`src/rtl/spi_pkg.sv`:
```
// Shared types and defaults for the SPI master controller and its helpers.
package spi_pkg;

   localparam int DEFAULT_FRAME_WIDTH = 16;

   typedef enum logic [2:0] {
      IDLE,
      SETUP,
      HIGH,
      LOW,
      HOLD,
      GAP
   } spi_state_t;

endpackage

```
`src/rtl/spi_sclk_div.sv`:
```
// Half-period timer for the SPI clock: ticks on the last clk cycle of each
// CLK_DIV-long sclk phase and restarts from zero whenever asked to.
module spi_sclk_div #(
   parameter int CLK_DIV = 2
) (
   input  logic clk,
   input  logic reset,
   input  logic enable,
   input  logic restart,
   output logic tick
);

   localparam int CW = (CLK_DIV > 1) ? $clog2(CLK_DIV) : 1;
   localparam logic [CW-1:0] LAST = CW'(CLK_DIV - 1);

   logic [CW-1:0] count;

   assign tick = enable && (count == LAST);

   // Count clk cycles within the current sclk half-period, wrapping on the tick.
   always_ff @(posedge clk) begin
      if (reset || restart) begin
         count <= '0;
      end else if (enable) begin
         count <= tick ? '0 : count + 1'b1;
      end
   end

endmodule

```
`src/rtl/spi_master_ctrl.sv`:
```
// Mode-0 SPI master: one FRAME_WIDTH-bit MSB-first full-duplex transfer per
// accepted start, with programmable ss setup, hold and inter-frame gap.
module spi_master_ctrl
   import spi_pkg::*;
#(
   parameter int FRAME_WIDTH = DEFAULT_FRAME_WIDTH,
   parameter int CLK_DIV     = 2,
   parameter int SS_SETUP    = 2,
   parameter int SS_HOLD     = 2,
   parameter int SS_GAP      = 4
) (
   input  logic                   clk,
   input  logic                   reset,
   input  logic                   start,
   input  logic [FRAME_WIDTH-1:0] tx_data,
   output logic                   busy,
   output logic                   done,
   output logic [FRAME_WIDTH-1:0] rx_data,
   output logic                   sclk,
   output logic                   ss,
   output logic                   mosi,
   input  logic                   miso
);

   localparam int CNT_W = $clog2(FRAME_WIDTH) + 1;
   localparam logic [CNT_W-1:0] LAST_BIT = CNT_W'(FRAME_WIDTH - 1);
   localparam logic [15:0] SETUP_LAST = 16'(SS_SETUP - 1);
   localparam logic [15:0] HOLD_LAST  = 16'(SS_HOLD - 1);
   localparam logic [15:0] GAP_LAST   = 16'(SS_GAP - 1);

   spi_state_t state;
   spi_state_t state_next;

   logic [FRAME_WIDTH-1:0] tx_shift;
   logic [FRAME_WIDTH-1:0] rx_shift;
   logic [CNT_W-1:0]       bit_cnt;
   logic [15:0]            phase_cnt;
   logic                   half_tick;
   logic                   div_enable;
   logic                   div_restart;

   assign div_enable  = (state == HIGH) || (state == LOW);
   assign div_restart = (state == SETUP);
   assign mosi        = tx_shift[FRAME_WIDTH-1];

   spi_sclk_div #(
      .CLK_DIV (CLK_DIV)
   ) u_sclk_div (
      .clk     (clk),
      .reset   (reset),
      .enable  (div_enable),
      .restart (div_restart),
      .tick    (half_tick)
   );

   // State register; reset abandons any frame in flight.
   always_ff @(posedge clk) begin
      if (reset) begin
         state <= IDLE;
      end else begin
         state <= state_next;
      end
   end

   // Next-state decision plus the pin levels implied by the current state.
   always_comb begin
      state_next = state;
      ss         = 1'b1;
      sclk       = 1'b0;
      busy       = 1'b1;
      case (state)
         IDLE: begin
            busy = 1'b0;
            if (start) state_next = SETUP;
         end
         SETUP: begin
            ss = 1'b0;
            if (phase_cnt == SETUP_LAST) state_next = HIGH;
         end
         HIGH: begin
            ss   = 1'b0;
            sclk = 1'b1;
            if (half_tick) state_next = LOW;
         end
         LOW: begin
            ss = 1'b0;
            if (half_tick) state_next = (bit_cnt == LAST_BIT) ? HOLD : HIGH;
         end
         HOLD: begin
            ss = 1'b0;
            if (phase_cnt == HOLD_LAST) state_next = GAP;
         end
         GAP: begin
            if (phase_cnt == GAP_LAST) state_next = IDLE;
         end
         default: begin
            state_next = IDLE;
         end
      endcase
   end

   // Datapath: phase timing, shift registers, bit count and the completion pulse.
   always_ff @(posedge clk) begin
      if (reset) begin
         tx_shift  <= '0;
         rx_shift  <= '0;
         bit_cnt   <= '0;
         phase_cnt <= '0;
         rx_data   <= '0;
         done      <= 1'b0;
      end else begin
         done <= 1'b0;

         if (state_next != state) begin
            phase_cnt <= '0;
         end else if ((state == SETUP) || (state == HOLD) || (state == GAP)) begin
            phase_cnt <= phase_cnt + 16'd1;
         end

         if ((state == IDLE) && start) begin
            tx_shift <= tx_data;
            rx_shift <= '0;
            bit_cnt  <= '0;
         end

         if ((state_next == HIGH) && (state != HIGH)) begin
            rx_shift <= {rx_shift[FRAME_WIDTH-2:0], miso};
         end

         if ((state == HIGH) && (state_next == LOW)) begin
            tx_shift <= {tx_shift[FRAME_WIDTH-2:0], 1'b0};
         end

         if ((state == LOW) && (state_next == HIGH)) begin
            bit_cnt <= bit_cnt + 1'b1;
         end

         if ((state == HOLD) && (state_next == GAP)) begin
            rx_data <= rx_shift;
            done    <= 1'b1;
         end
      end
   end

endmodule

```
`config.mk`:
```
export PLATFORM = ihp-sg13g2
export DESIGN_NAME = spi_master_ctrl
export DESIGN_NICKNAME = d
export VERILOG_FILES = /design/src/rtl/spi_pkg.sv /design/src/rtl/spi_sclk_div.sv /design/src/rtl/spi_master_ctrl.sv
export SDC_FILE = /design/constraint.sdc
export NUM_CORES = 1
export LEC_CHECK = 0
export BUFFER_PORTS_ARGS = -buffer_cell sg13g2_buf_2
export CELL_PAD_IN_SITES_DETAIL_PLACEMENT = 2
export CELL_PAD_IN_SITES_GLOBAL_PLACEMENT = 2
export CORE_ASPECT_RATIO = 1.25
export CORE_UTILIZATION = 43
export DETAILED_ROUTE_END_ITERATION = 6
export MAX_ROUTING_LAYER = Metal4
export PLACE_DENSITY_LB_ADDON = 0.1
export SKIP_LAST_GASP = 1
export SLEW_MARGIN = 15
export SYNTH_ARGS = -nofsm -noshare
export SYNTH_HDL_FRONTEND = slang
export SYNTH_SLANG_ARGS = --single-unit
```
`constraint.sdc`:
```
create_clock -name clk -period 3.2 [get_ports clk]
set_clock_uncertainty 0.1 [all_clocks]
set_input_delay 0.64 -clock clk [delete_from_list [all_inputs] [get_ports clk]]
set_output_delay 0.64 -clock clk [all_outputs]
set_load 0.02 [all_outputs]
```
Word level (Yosys, flattened, before mapping)
Index checks and enable logic that the tools add are counted.

RAM bits: 0. Input port bits: 20. Memories: 0. Memory bits (read-only): 0. Bits in registers: 74. Latch bits: 0.

Multiplexer cells: 19. Reduce and logical (&&, ||, !) cells: 17. Add/subtract/negate cells: 3. Equal/unequal tests: 13. Div/mod/pow operators: 0. Order comparisons: 0. Shift-type cells: 0. Bitwise logic cells: 0. Multipliers: 0.

Operator list (number): $mux W16 (4); $mux W3 (7); $pmux W3 S6 (1); $add A16 B1 Y16 const B (1); $eq A16 B1 Y1 const B (1); $eq A16 B2 Y1 const B (1); $eq A3 B2 Y1 const B (4); $mux W5 (2); $eq A3 B3 Y1 const B (3); $logic_and A1 B1 Y1 (6); $reduce_bool A2 Y1 (3); $add A5 B1 Y5 const B (1); $eq A5 B4 Y1 const B (1); $mux W1 (5); $logic_or A1 B1 Y1 (4); $reduce_or A2 Y1 (2); $reduce_or A4 Y1 (1); $eq A3 B1 Y1 const B (1); $logic_not A3 Y1 (1); $ne A3 B2 Y1 const B (1); $ne A3 B3 Y1 (1); $add A1 B1 Y1 const B (1).

Depth between registers and ports, before layout
Gate-level depths: netlist (run 1).

Depth in word-level cells: 8. Mapped depth: 9. Depth with buffers taken out: 6.

Modules after synthesis
From an unflattened synthesis (run 1), not the netlist that was laid out.

Cells, all modules: 392. Area total of the unflattened synthesis: 6850.5 um^2.

By module, submodules not included: spi_master_ctrl (sequential area each 3576.2 um^2, area each 6754.4 um^2, times used 1, cells each 387); spi_sclk_div (sequential area each 49.0 um^2, area each 96.2 um^2, times used 1, cells each 5).

Worst setup path after synthesis (run 1)
OpenSTA, ideal clock, no wires.

Path type: input port to flip-flop. From: input start. To: register rx_shift[15]. Buffers on the path: 1. Data required time: 2.978 ns. Stages: 5. Arrival: 1.469 ns. Setup slack: 1.509 ns. Cell sequence: a22oi_1 > o21ai_1 > nor4_2 > buf_8 > mux2_1.

Word-level cells in the longest chain between the ends: 5. Elaborated cells on any way between the ends: 7. Those cells by class: eq/ne: 1; mux: 3; reduce/logical: 3.

Ends and longest elaborated chain: start, declared (line spi_master_ctrl.sv:14) `input logic start,`; $mux W3 (line spi_master_ctrl.sv:74) `if (start) state_next = SETUP;`; $pmux W3 S6 (line spi_master_ctrl.sv:71) `case (state)`; $eq A3 B2 Y1 (line spi_master_ctrl.sv:126) `if ((state_next == HIGH) && (state != HIGH)) begin`; $logic_and A1 B1 Y1 (line spi_master_ctrl.sv:126); $mux W16 or $reduce_bool A2 Y1 (tied branches); end signal, assigned (line spi_master_ctrl.sv:127) `rx_shift <= {rx_shift[FRAME_WIDTH-2:0], miso};`; end, declared (line spi_master_ctrl.sv:35) `logic [FRAME_WIDTH-1:0] rx_shift;`.

Parallel ways exist; a longest one is shown, timed or not. A chain may end at the register's enable or synchronous reset.

Worst setup path after layout (run 1)
From: register phase_cnt[4]. To: register rx_shift[9].

Word-level cells in the longest chain between the ends: 6. Elaborated cells on any way between the ends: 10. Those cells by class: eq/ne: 3; mux: 5; reduce/logical: 2.

Ends and longest elaborated chain: start, declared (line spi_master_ctrl.sv:37) `logic [15:0] phase_cnt;`; start signal, assigned (line spi_master_ctrl.sv:117) `phase_cnt <= phase_cnt + 16'd1;`; $eq A16 B2 Y1 or $eq A16 B1 Y1 (tied branches) (line spi_master_ctrl.sv:94, spi_master_ctrl.sv:78, spi_master_ctrl.sv:91); $mux W3 (on tied branches) (line spi_master_ctrl.sv:94, spi_master_ctrl.sv:78, spi_master_ctrl.sv:91); $pmux W3 S6 * (line spi_master_ctrl.sv:71); $eq A3 B2 Y1 * (line spi_master_ctrl.sv:126); $logic_and A1 B1 Y1 * (line spi_master_ctrl.sv:126); $mux W16 or $reduce_bool A2 Y1 (tied branches).

Mark *: on every way between the ends. The rest lies on a longest branch, timed or not.

==> results of run 1 <==
final cells by class:
class,instances,area (um2),area share
sequential,74,3630,0.458
clock inverter,6,32.7,0.00413
inverter,11,59.9,0.00757
tie,74,537,0.0679
clock buffer,17,392,0.0495
timing repair buffer,66,552,0.0697
multi-input combinational,275,2720,0.343
per-layer routing:
layer | vias to the layer above | track usage
Metal2 | 1204 | 0.205
Metal1 | 1554 | -
Metal5 | - | -
Metal3 | 16 | 0.0933
Metal4 | 0 | 0.00304
worst max-delay path by stage:
stage | startpoint | to | slack [ns] | cells past startpoint
after floorplan | start | rx_shift[15] | 1.51 | 5
after global placement | start | rx_shift[11] | 1.14 | 7
after detailed placement | start | rx_shift[13] | 1.09 | 7
after CTS | phase_cnt[4] | rx_shift[13] | 1.09 | 8
after global routing | phase_cnt[4] | rx_shift[13] | 0.91 | 8
final | phase_cnt[4] | rx_shift[9] | 1.09 | 8
critical path: stages (launching register included):
cell and delay [ns]:
dfrbpq_1 0.23, nor4_2 0.19, nand4_1 0.15, o21ai_1 0.23, nand2_2 0.11, nor4_2 0.34
buf_1 0.20, buf_1 0.24, mux2_1 0.21
registers in the layout, summed over array words and instances (netlist names):
register          cells
rx_data              16
rx_shift             16
u_sclk_div.count      1
done                  1
bit_cnt               5
phase_cnt            16
tx_shift             16
state                 3
logic make-up (layout without fill, tap and decap cells):
logic type,Yosys count,in the layout,synth area share
XOR/XNOR,18,18,0.0393
flip-flops,74,74,0.545
buffers and inverters,36,100,0.0463
AO/OA/AOI/OAI,66,66,0.0950
multiplexers,17,17,0.0480
AND/OR/NAND/NOR,174,174,0.226
other,1,74,0.00109
power groups by stage:
stage | logic [mW] | clock network, mW | registers [mW]
floorplan | 0.0670 | 0 | 1.29
global placement | 0.0928 | 0 | 1.29
detailed placement | 0.0959 | 0 | 1.29
CTS | 0.0969 | 0.650 | 1.28
global route | 0.111 | 0.690 | 1.28
finish | 0.0973 | 0.633 | 1.28
cell usage in the layout, fill, tap and decap left out, types with 6 or more instances in the layout:
| cell | n |
|---|---|
| nor2b_1 | 38 |
| xnor2_1 | 11 |
| inv_1 | 17 |
| nand3_1 | 8 |
| a22oi_1 | 16 |
| a21oi_1 | 40 |
| dfrbpq_1 | 74 |
| nand2_1 | 57 |
| nor3_1 | 8 |
| xor2_1 | 7 |
| buf_2 | 40 |
| tiehi | 74 |
| o21ai_1 | 9 |
| mux2_1 | 11 |
| buf_1 | 26 |
| mux2_2 | 6 |
| nor2_1 | 34 |
| buf_8 | 16 |
per-stage QoR:
step	cells	hold slack, ns
finish	523	0.183
global route	523	0.198
CTS	523	0.186
detailed placement	500	0.175
global placement	500	0.170
floorplan	459	0.158
==> summary.txt, run 1 <==
cts bufs inserted: 17
highest clock rate: 0.474 GHz
cell area power density: 254 nW/um2
global route overflow: 0
Cells after Synth: 386
hold path cells: 2
Core Area: 15100 um2
Flop pwr share: 0.637
Resize count post-CTS: 0
crit path time final: 2.11 ns
Metal4 WL post-DR: 182 um
clk sinks: 74
DRT Pass-1 Iters: 4
Leakage Power: 465 nW
hold endpoint: bit_cnt[4]
Pwr Total: 2.01 mW
Critical Path End Type: flip-flop
Critical R2R Capture: rx_shift[9]
H-tree levels: 4
most instantiated cells after synthesis: 74 x dfrbpq_1, 57 x nand2_1, 40 x a21oi_1
# diodes: 0
worst hold path class: reg -> reg
max_slew headroom: 0.802
post-synthesis register bit count: 74
post-DR vias/cell: 5.30
routed vias: 2774
Metal3 WL: 4540 um
max-fanout violation count: 1
mapped cell area: 6660 um2
Sw Share: 0.161
Nets: 539
RSZ-0062 raised after global routing: false
Skew-Pair Late Insertion Delay: 0.34 ns
root buffer cell: buf_4
Sw Pwr: 325 uW
fin util: 0.525
dpl hpwl: 9750 um
routability congestion estimate: 0.589
Worst EP required: 3.32 ns
row count: 36
worst r2r src: phase_cnt[4]
largest net degree at the start of global routing: 17
antenna viol nets, final: 0
Crit Path Class: reg -> reg
count leader, synth: dfrbpq_1
finished layout cell area: 7910 um2
worst reg2reg path depth: 8
register area share after synthesis: 0.545
vias in the first global route: 3197
Worst Max-Slew Pin Slew: 0.497 ns
crit path max fanout: 8
fraction of layout cells with a size suffix above 1: 0.130
failing checks: max-fanout violations
port buffer count: 40
area of the die: 25500 um2
Initial DRC Count: 111
mean post-synth cell area: 17.2 um2
Setup WS pre-CTS: 1.09 ns
CTS tree: done
clock network fraction of total power: 0.315
Final Hold Fails: 0
R2R Setup Slk: 1.09 ns
setup TNS: 0 ns
final number of setup-violating endpoints: 0
Combinational Power Share: 0.048
Synthesis Warnings: 1
# DRC: 0
outcome: finished with violations
fillcell total: 988
Tot GR Track Use: 0.0998
max cap viols: 0
max-slew violations: 0
Die Height: 174 um
Top Layer Used: Metal4
maximum vdd drop: 2.83 mV
Routed WL per cell: 23.9 um
Clock Pin Slew Worst Setup and Hold Paths: 0.03 ns
Synth Flop Type: dfrbpq_1
area fraction of the dominant cell type after synthesis: 0.545
CTS Hold Bufs: 0
CP Launch Type: flip-flop
Internal: 1.69 mW
number of antenna violations at the first check in global routing: 0
WP data arrival: 2.23 ns
hold_sp: bit_cnt[4]
post-CTS setup buffers: 0
Starting Density: 0.441
I/O pin count: 41
wl on Metal2: 7770 um
Netlist cell types: 27
Yosys top cell by area: dfrbpq_1
die width: 146 um
final worst setup slack: 1.09 ns
WL final: 12500 um
Final Cycle Share: 0.659
# Taps: 0
Clock Tree Buf Depth: 2
Area Overhead vs Synth: 18.9%
top post-synthesis cells by area: dfrbpq_1 54%, nand2_1 6.2%, a21oi_1 5.5%
placement-stage cell area: 7490 um2
first-pass GRT wire length: 20700 um
(Power assumes the default switching activity.)
==> run 2: changes to the inputs <==
ABC_AREA = 1   (was not set)
CORE_UTILIZATION = 35   (was 43)
clock period = 1.9 ns   (was 3.2 ns; I/O delays follow)
==> summary.txt, run 2 <==
clk sinks: 74
Critical Path End Type: flip-flop
maximum vdd drop: 35.1 mV
H-tree levels: 4
cts bufs inserted: 17
Sw Pwr: 665 uW
top post-synthesis cells by area: dfrbpq_1 57%, a21oi_1 8.3%, nand2_1 5.7%
Starting Density: 0.360
Pwr Total: 4.13 mW
root buffer cell: buf_8
Compound-Gate Fraction of Synth Area: 0.139
# diodes: 0
WP data arrival: 1.78 ns
Crit Path Class: reg -> reg
most frequent cells in the layout: 74 x dfrbpq_1, 74 x tiehi, 58 x a21oi_1
die width: 156 um
Initial DRC Count: 154
Combinational Power Share: 0.041
Synthesis Warnings: 1
number of antenna violations at the first check in global routing: 0
crit path max fanout: 5
Clock Pin Slew Worst Setup and Hold Paths: 0.03 ns
max-slew violations: 0
Core Area: 17700 um2
fraction of layout cells with a size suffix above 1: 0.159
routability congestion estimate: 0.595
Die Height: 186 um
Yosys top cell by area: dfrbpq_1
port buffer count: 40
crit path time final: 1.71 ns
xor/xnor share of the synthesized area: 0.00913
CTS tree: done
Clock Tree Buf Depth: 2
max cap viols: 0
post-DR vias/cell: 5.30
antenna viol nets, final: 0
Nets: 570
# DRC: 0
Cells after Synth: 396
first-pass GRT wire length: 21100 um
I/O pin count: 41
global route overflow: 0
Netlist cell types: 30
row count: 39
routed vias: 2935
Simple-Gate Fraction of Synth Area: 0.210
vias in the first global route: 3254
WL final: 12900 um
fraction of synthesized area in multiplexers: 0
area fraction of the dominant cell type after synthesis: 0.570
worst hold path class: in -> reg
mapped cell area: 6360 um2
post-synthesis register bit count: 74
combinational family with the most area after synthesis: simple AND/OR/NAND/NOR gates
area of the die: 28900 um2
Sw Share: 0.161
Internal: 3.47 mW
dpl hpwl: 9740 um
failing checks: max-fanout violations
Tot GR Track Use: 0.0898
Skew-Pair Late Insertion Delay: 0.29 ns
count leader, synth: dfrbpq_1
largest net degree at the start of global routing: 17
register area share after synthesis: 0.570
outcome: finished with violations
max-fanout violation count: 1
highest clock rate: 0.586 GHz
# Taps: 0
most instantiated cells after synthesis: 74 x dfrbpq_1, 58 x a21oi_1, 50 x nand2_1
clock network fraction of total power: 0.437
Final Hold Fails: 0
DRT Pass-1 Iters: 4
max_slew headroom: 0.919
Leakage Power: 621 nW
Worst EP required: 1.97 ns
mean post-synth cell area: 16.1 um2
Flop pwr share: 0.523
setup TNS: 0 ns
Routed WL per cell: 23.3 um
CP Launch Type: flip-flop
final number of setup-violating endpoints: 0
Synth Flop Type: dfrbpq_1
Worst Max-Slew Pin Slew: 0.204 ns
Area Overhead vs Synth: 29.3%
Final Cycle Share: 0.898
cell area power density: 502 nW/um2
==> run 2: changes by cell type in the layout (fill, tap and decap cells not counted), sizes merged, moves of 12 or more <==
cell and change:
buf +15, nor3 +12, a21oi +19, mux2 -17, nand3 +23, inv +37
nor2b -31
==> run 2: final timing paths <==
kind	start	to	slack [ns]	cells after the start
max	state[0]	phase_cnt[15]	0.19	10
max reg2reg	state[0]	phase_cnt[15]	0.19	10
min	reset	tx_shift[8]	0.16	2
min reg2reg	tx_shift[14]	tx_shift[14]	0.20	2
==> run 2: area by class of cell <==
type                    count  area, um2
clock buffers              17        749
clock inverters             6       32.7
fillers                  1151       9460
inverters                  48        283
multi-input cells         254       2280
flip-flops and latches     74       3630
tie cells                  74        537
repair buffers             81        720
==> run 2: metrics by stage <==
stage	setup WS (ns)	hold WS [ns]	instance area, um2	instances	util
after detailed placement	0.138	0.198	7350	521	0.415
after global routing	-0.00233	0.151	8230	554	0.465
after CTS	0.0940	0.148	8130	544	0.460
final	0.193	0.157	8230	554	0.465
after global placement	0.185	0.193	7350	521	0.415
after floorplan	0.417	0.166	6890	469	-
==> run 2: critical path: stages (launching register included) <==
cell,delay [ns]
dfrbpq_1,0.23
inv_4,0.06
a21oi_2,0.11
nand3_1,0.17
nor3_2,0.18
nand4_1,0.15
buf_2,0.11
nor3_2,0.15
nand3_1,0.14
nand2_1,0.06
nor2b_2,0.11
==> run 2: metal layers <==
layer / track usage / up-vias / part of all wire / routed length [um]
Metal5: - / - / 0 / 0
Metal4: 0 / 0 / 0.00093 / 12
Metal3: 0.0865 / 6 / 0.38 / 4830
Metal2: 0.184 / 1315 / 0.62 / 8040
Metal1: - / 1614 / - / -
==> run 2: what timing repair did <==
| item | 4_1_cts | 5_1_grt |
|---|---|---|
| endpoints found under the setup margin | 0 | 31 |
| setup buffers | 0 | 11 |
| resized for setup | 0 | 2 |
| hold buffers | 0 | 0 |
==> run 2: kinds of logic (layout without fill, tap and decap cells) <==
logic type	count (synthesis)	count (layout)
xor gates and xnor gates	4	4
DFF	74	74
AOI/OAI and AO/OA	93	93
and+or+nand+nor	157	157
buffers and inverters	67	152
other	1	74
==> run 2: power groups by stage <==
stage	Combinational, mW	Clock [mW]	Sequential, mW
2_1_floorplan	0.109	0	2.18
3_3_place_gp	0.162	0	2.18
3_5_place_dp	0.165	0	2.18
4_1_cts	0.167	1.84	2.16
5_1_grt	0.193	1.91	2.16
6_report	0.169	1.80	2.16
==> run 3: changes to the inputs <==
SYNTH_HIERARCHICAL = 1   (was not set)
==> summary.txt, run 3 <==
failing checks: max-fanout violations
fin util: 0.449
Netlist cell types: 28
Area Overhead vs Synth: 26.5%
Initial DRC Count: 135
crit path time final: 1.72 ns
placement-stage cell area: 7490 um2
Clock Tree Buf Depth: 2
Final Cycle Share: 0.907
most frequent cells in the layout: 74 x dfrbpq_1, 74 x tiehi, 61 x nand3_1
finished layout cell area: 8270 um2
area of the die: 29500 um2
crit-path max cell delay: 0.21 ns
die width: 157 um
area fraction of the dominant cell type after synthesis: 0.555
Yosys top cell by area: dfrbpq_1
WL final: 12700 um
Skew-Pair Late Insertion Delay: 0.29 ns
fraction of layout cells with a size suffix above 1: 0.159
dpl hpwl: 9740 um
Clock Pin Slew Worst Setup and Hold Paths: 0.03 ns
most used cell, CP: nand2_1
Metal3 WL: 5150 um
Final Hold Fails: 0
I/O pin count: 41
WP data arrival: 1.78 ns
CP Launch Type: flip-flop
Cells after Synth: 404
DRT Pass-1 Iters: 4
post-DR vias/cell: 5.49
final worst setup slack: 0.176 ns
Worst EP required: 1.96 ns
mean post-synth cell area: 16.2 um2
max_slew headroom: 0.844
max-slew violations: 0
Crit Path Class: reg -> reg
row count: 40
Pwr Total: 4.13 mW
clk sinks: 74
mapped cell area: 6540 um2
root buffer cell: buf_8
H-tree levels: 4
Metal4 WL post-DR: 90 um
crit path max fanout: 8
Worst Max-Slew Pin Slew: 0.391 ns
Setup WS pre-CTS: 0.136 ns
CTS tree: done
outcome: finished with violations
cell area power density: 499 nW/um2
Core Area: 18400 um2
Leakage Power: 652 nW
top post-synthesis cells by area: dfrbpq_1 55%, nand3_1 8.5%, a21oi_1 7.8%
port buffer count: 40
first-pass GRT wire length: 21300 um
wl on Metal2: 7470 um
RSZ-0062 raised after global routing: false
setup TNS: 0 ns
vias in the first global route: 3419
CP cell instances: nor2_1 -> nand2_1 -> nor2_2 -> nand3_1 -> nand2_1 -> nor2b_2 -> nand2_1 -> nor2_1 -> buf_1 -> nand3_1 -> a21oi_1
maximum vdd drop: 24.3 mV
Critical Path End Type: flip-flop
post-synthesis register bit count: 74
worst hold path class: in -> reg
highest clock rate: 0.580 GHz
Synthesis Warnings: 4
# Taps: 0
CP max-delay cell: dfrbpq_1
global route overflow: 0
# diodes: 0
Nets: 568
routed vias: 3028
final number of setup-violating endpoints: 0
max-fanout violation count: 1
number of antenna violations at the first check in global routing: 0
max cap viols: 0
antenna viol nets, final: 0
cts bufs inserted: 17
largest net degree at the start of global routing: 17
routability congestion estimate: 0.592
most instantiated cells after synthesis: 74 x dfrbpq_1, 61 x nand3_1, 56 x a21oi_1
Routed WL per cell: 23.0 um
Die Height: 188 um
Starting Density: 0.355
count leader, synth: dfrbpq_1
CTS Hold Bufs: 0
Tot GR Track Use: 0.0850
register area share after synthesis: 0.555
Synth Flop Type: dfrbpq_1
# DRC: 0
-- run 3: worst paths after layout --
check	startpoint	endpoint	slack (ns)	cells after the start
max	phase_cnt[3]	rx_shift[9]	0.18	11
max reg2reg	phase_cnt[3]	rx_shift[9]	0.18	11
min reg2reg	rx_shift[15]	rx_data[15]	0.20	2
min	reset	rx_shift[5]	0.16	2
-- run 3: kinds of logic after synthesis --
kind of cell,after synthesis,synth area share
flip-flops,74,0.555
XOR/XNOR,6,0.0133
AND/OR/NAND/NOR,167,0.232
AO/OA/AOI/OAI,90,0.130
other,2,0.00222
buffers and inverters,65,0.0683
-- run 3: metal layers --
metal,GRT usage,part of all wire,vias to the layer above
Metal1,-,-,1644
Metal2,0.164,0.59,1364
Metal3,0.0902,0.41,20
Metal4,0,0.0071,0
Metal5,-,0,-
-- run 3: report_power, final --
| group | switching [mW] | internal [mW] | total [mW] |
|---|---|---|---|
| Combinational | 0.116 | 0.0547 | 0.171 |
| Sequential | 0.0120 | 2.15 | 2.16 |
| Clock | 0.532 | 1.27 | 1.80 |
| Total | 0.660 | 3.47 | 4.13 |
-- run 3: through the flow --
stage,hold slack (ns),instances
after floorplan,0.166,476
after global placement,0.187,529
after detailed placement,0.186,529
after CTS,0.161,552
after global routing,0.155,552
final,0.163,552
-- run 3: area by class of cell --
cell class | instances | area [um2]
Fill cell | 1262 | 10200
Sequential cell | 74 | 3630
Multi-Input combinational cell | 263 | 2450
Clock buffer | 17 | 749
Timing Repair Buffer | 76 | 635
Tie cell | 74 | 537
Inverter | 42 | 240
Clock inverter | 6 | 32.7
-- run 3: worst max-delay path, delay by kind of cell, from the launching register on --
family / cells / cell delay, ns
flip-flops: 1 / 0.21
buffers and inverters: 1 / 0.21
AND/OR/NAND/NOR: 9 / 0.94
AO/OA/AOI/OAI: 1 / 0.12
-- run 3: repair_timing --
item	4_1_cts	5_1_grt
gates resized for setup	0	1
setup buffers	0	0
endpoints found under the setup margin	0	1
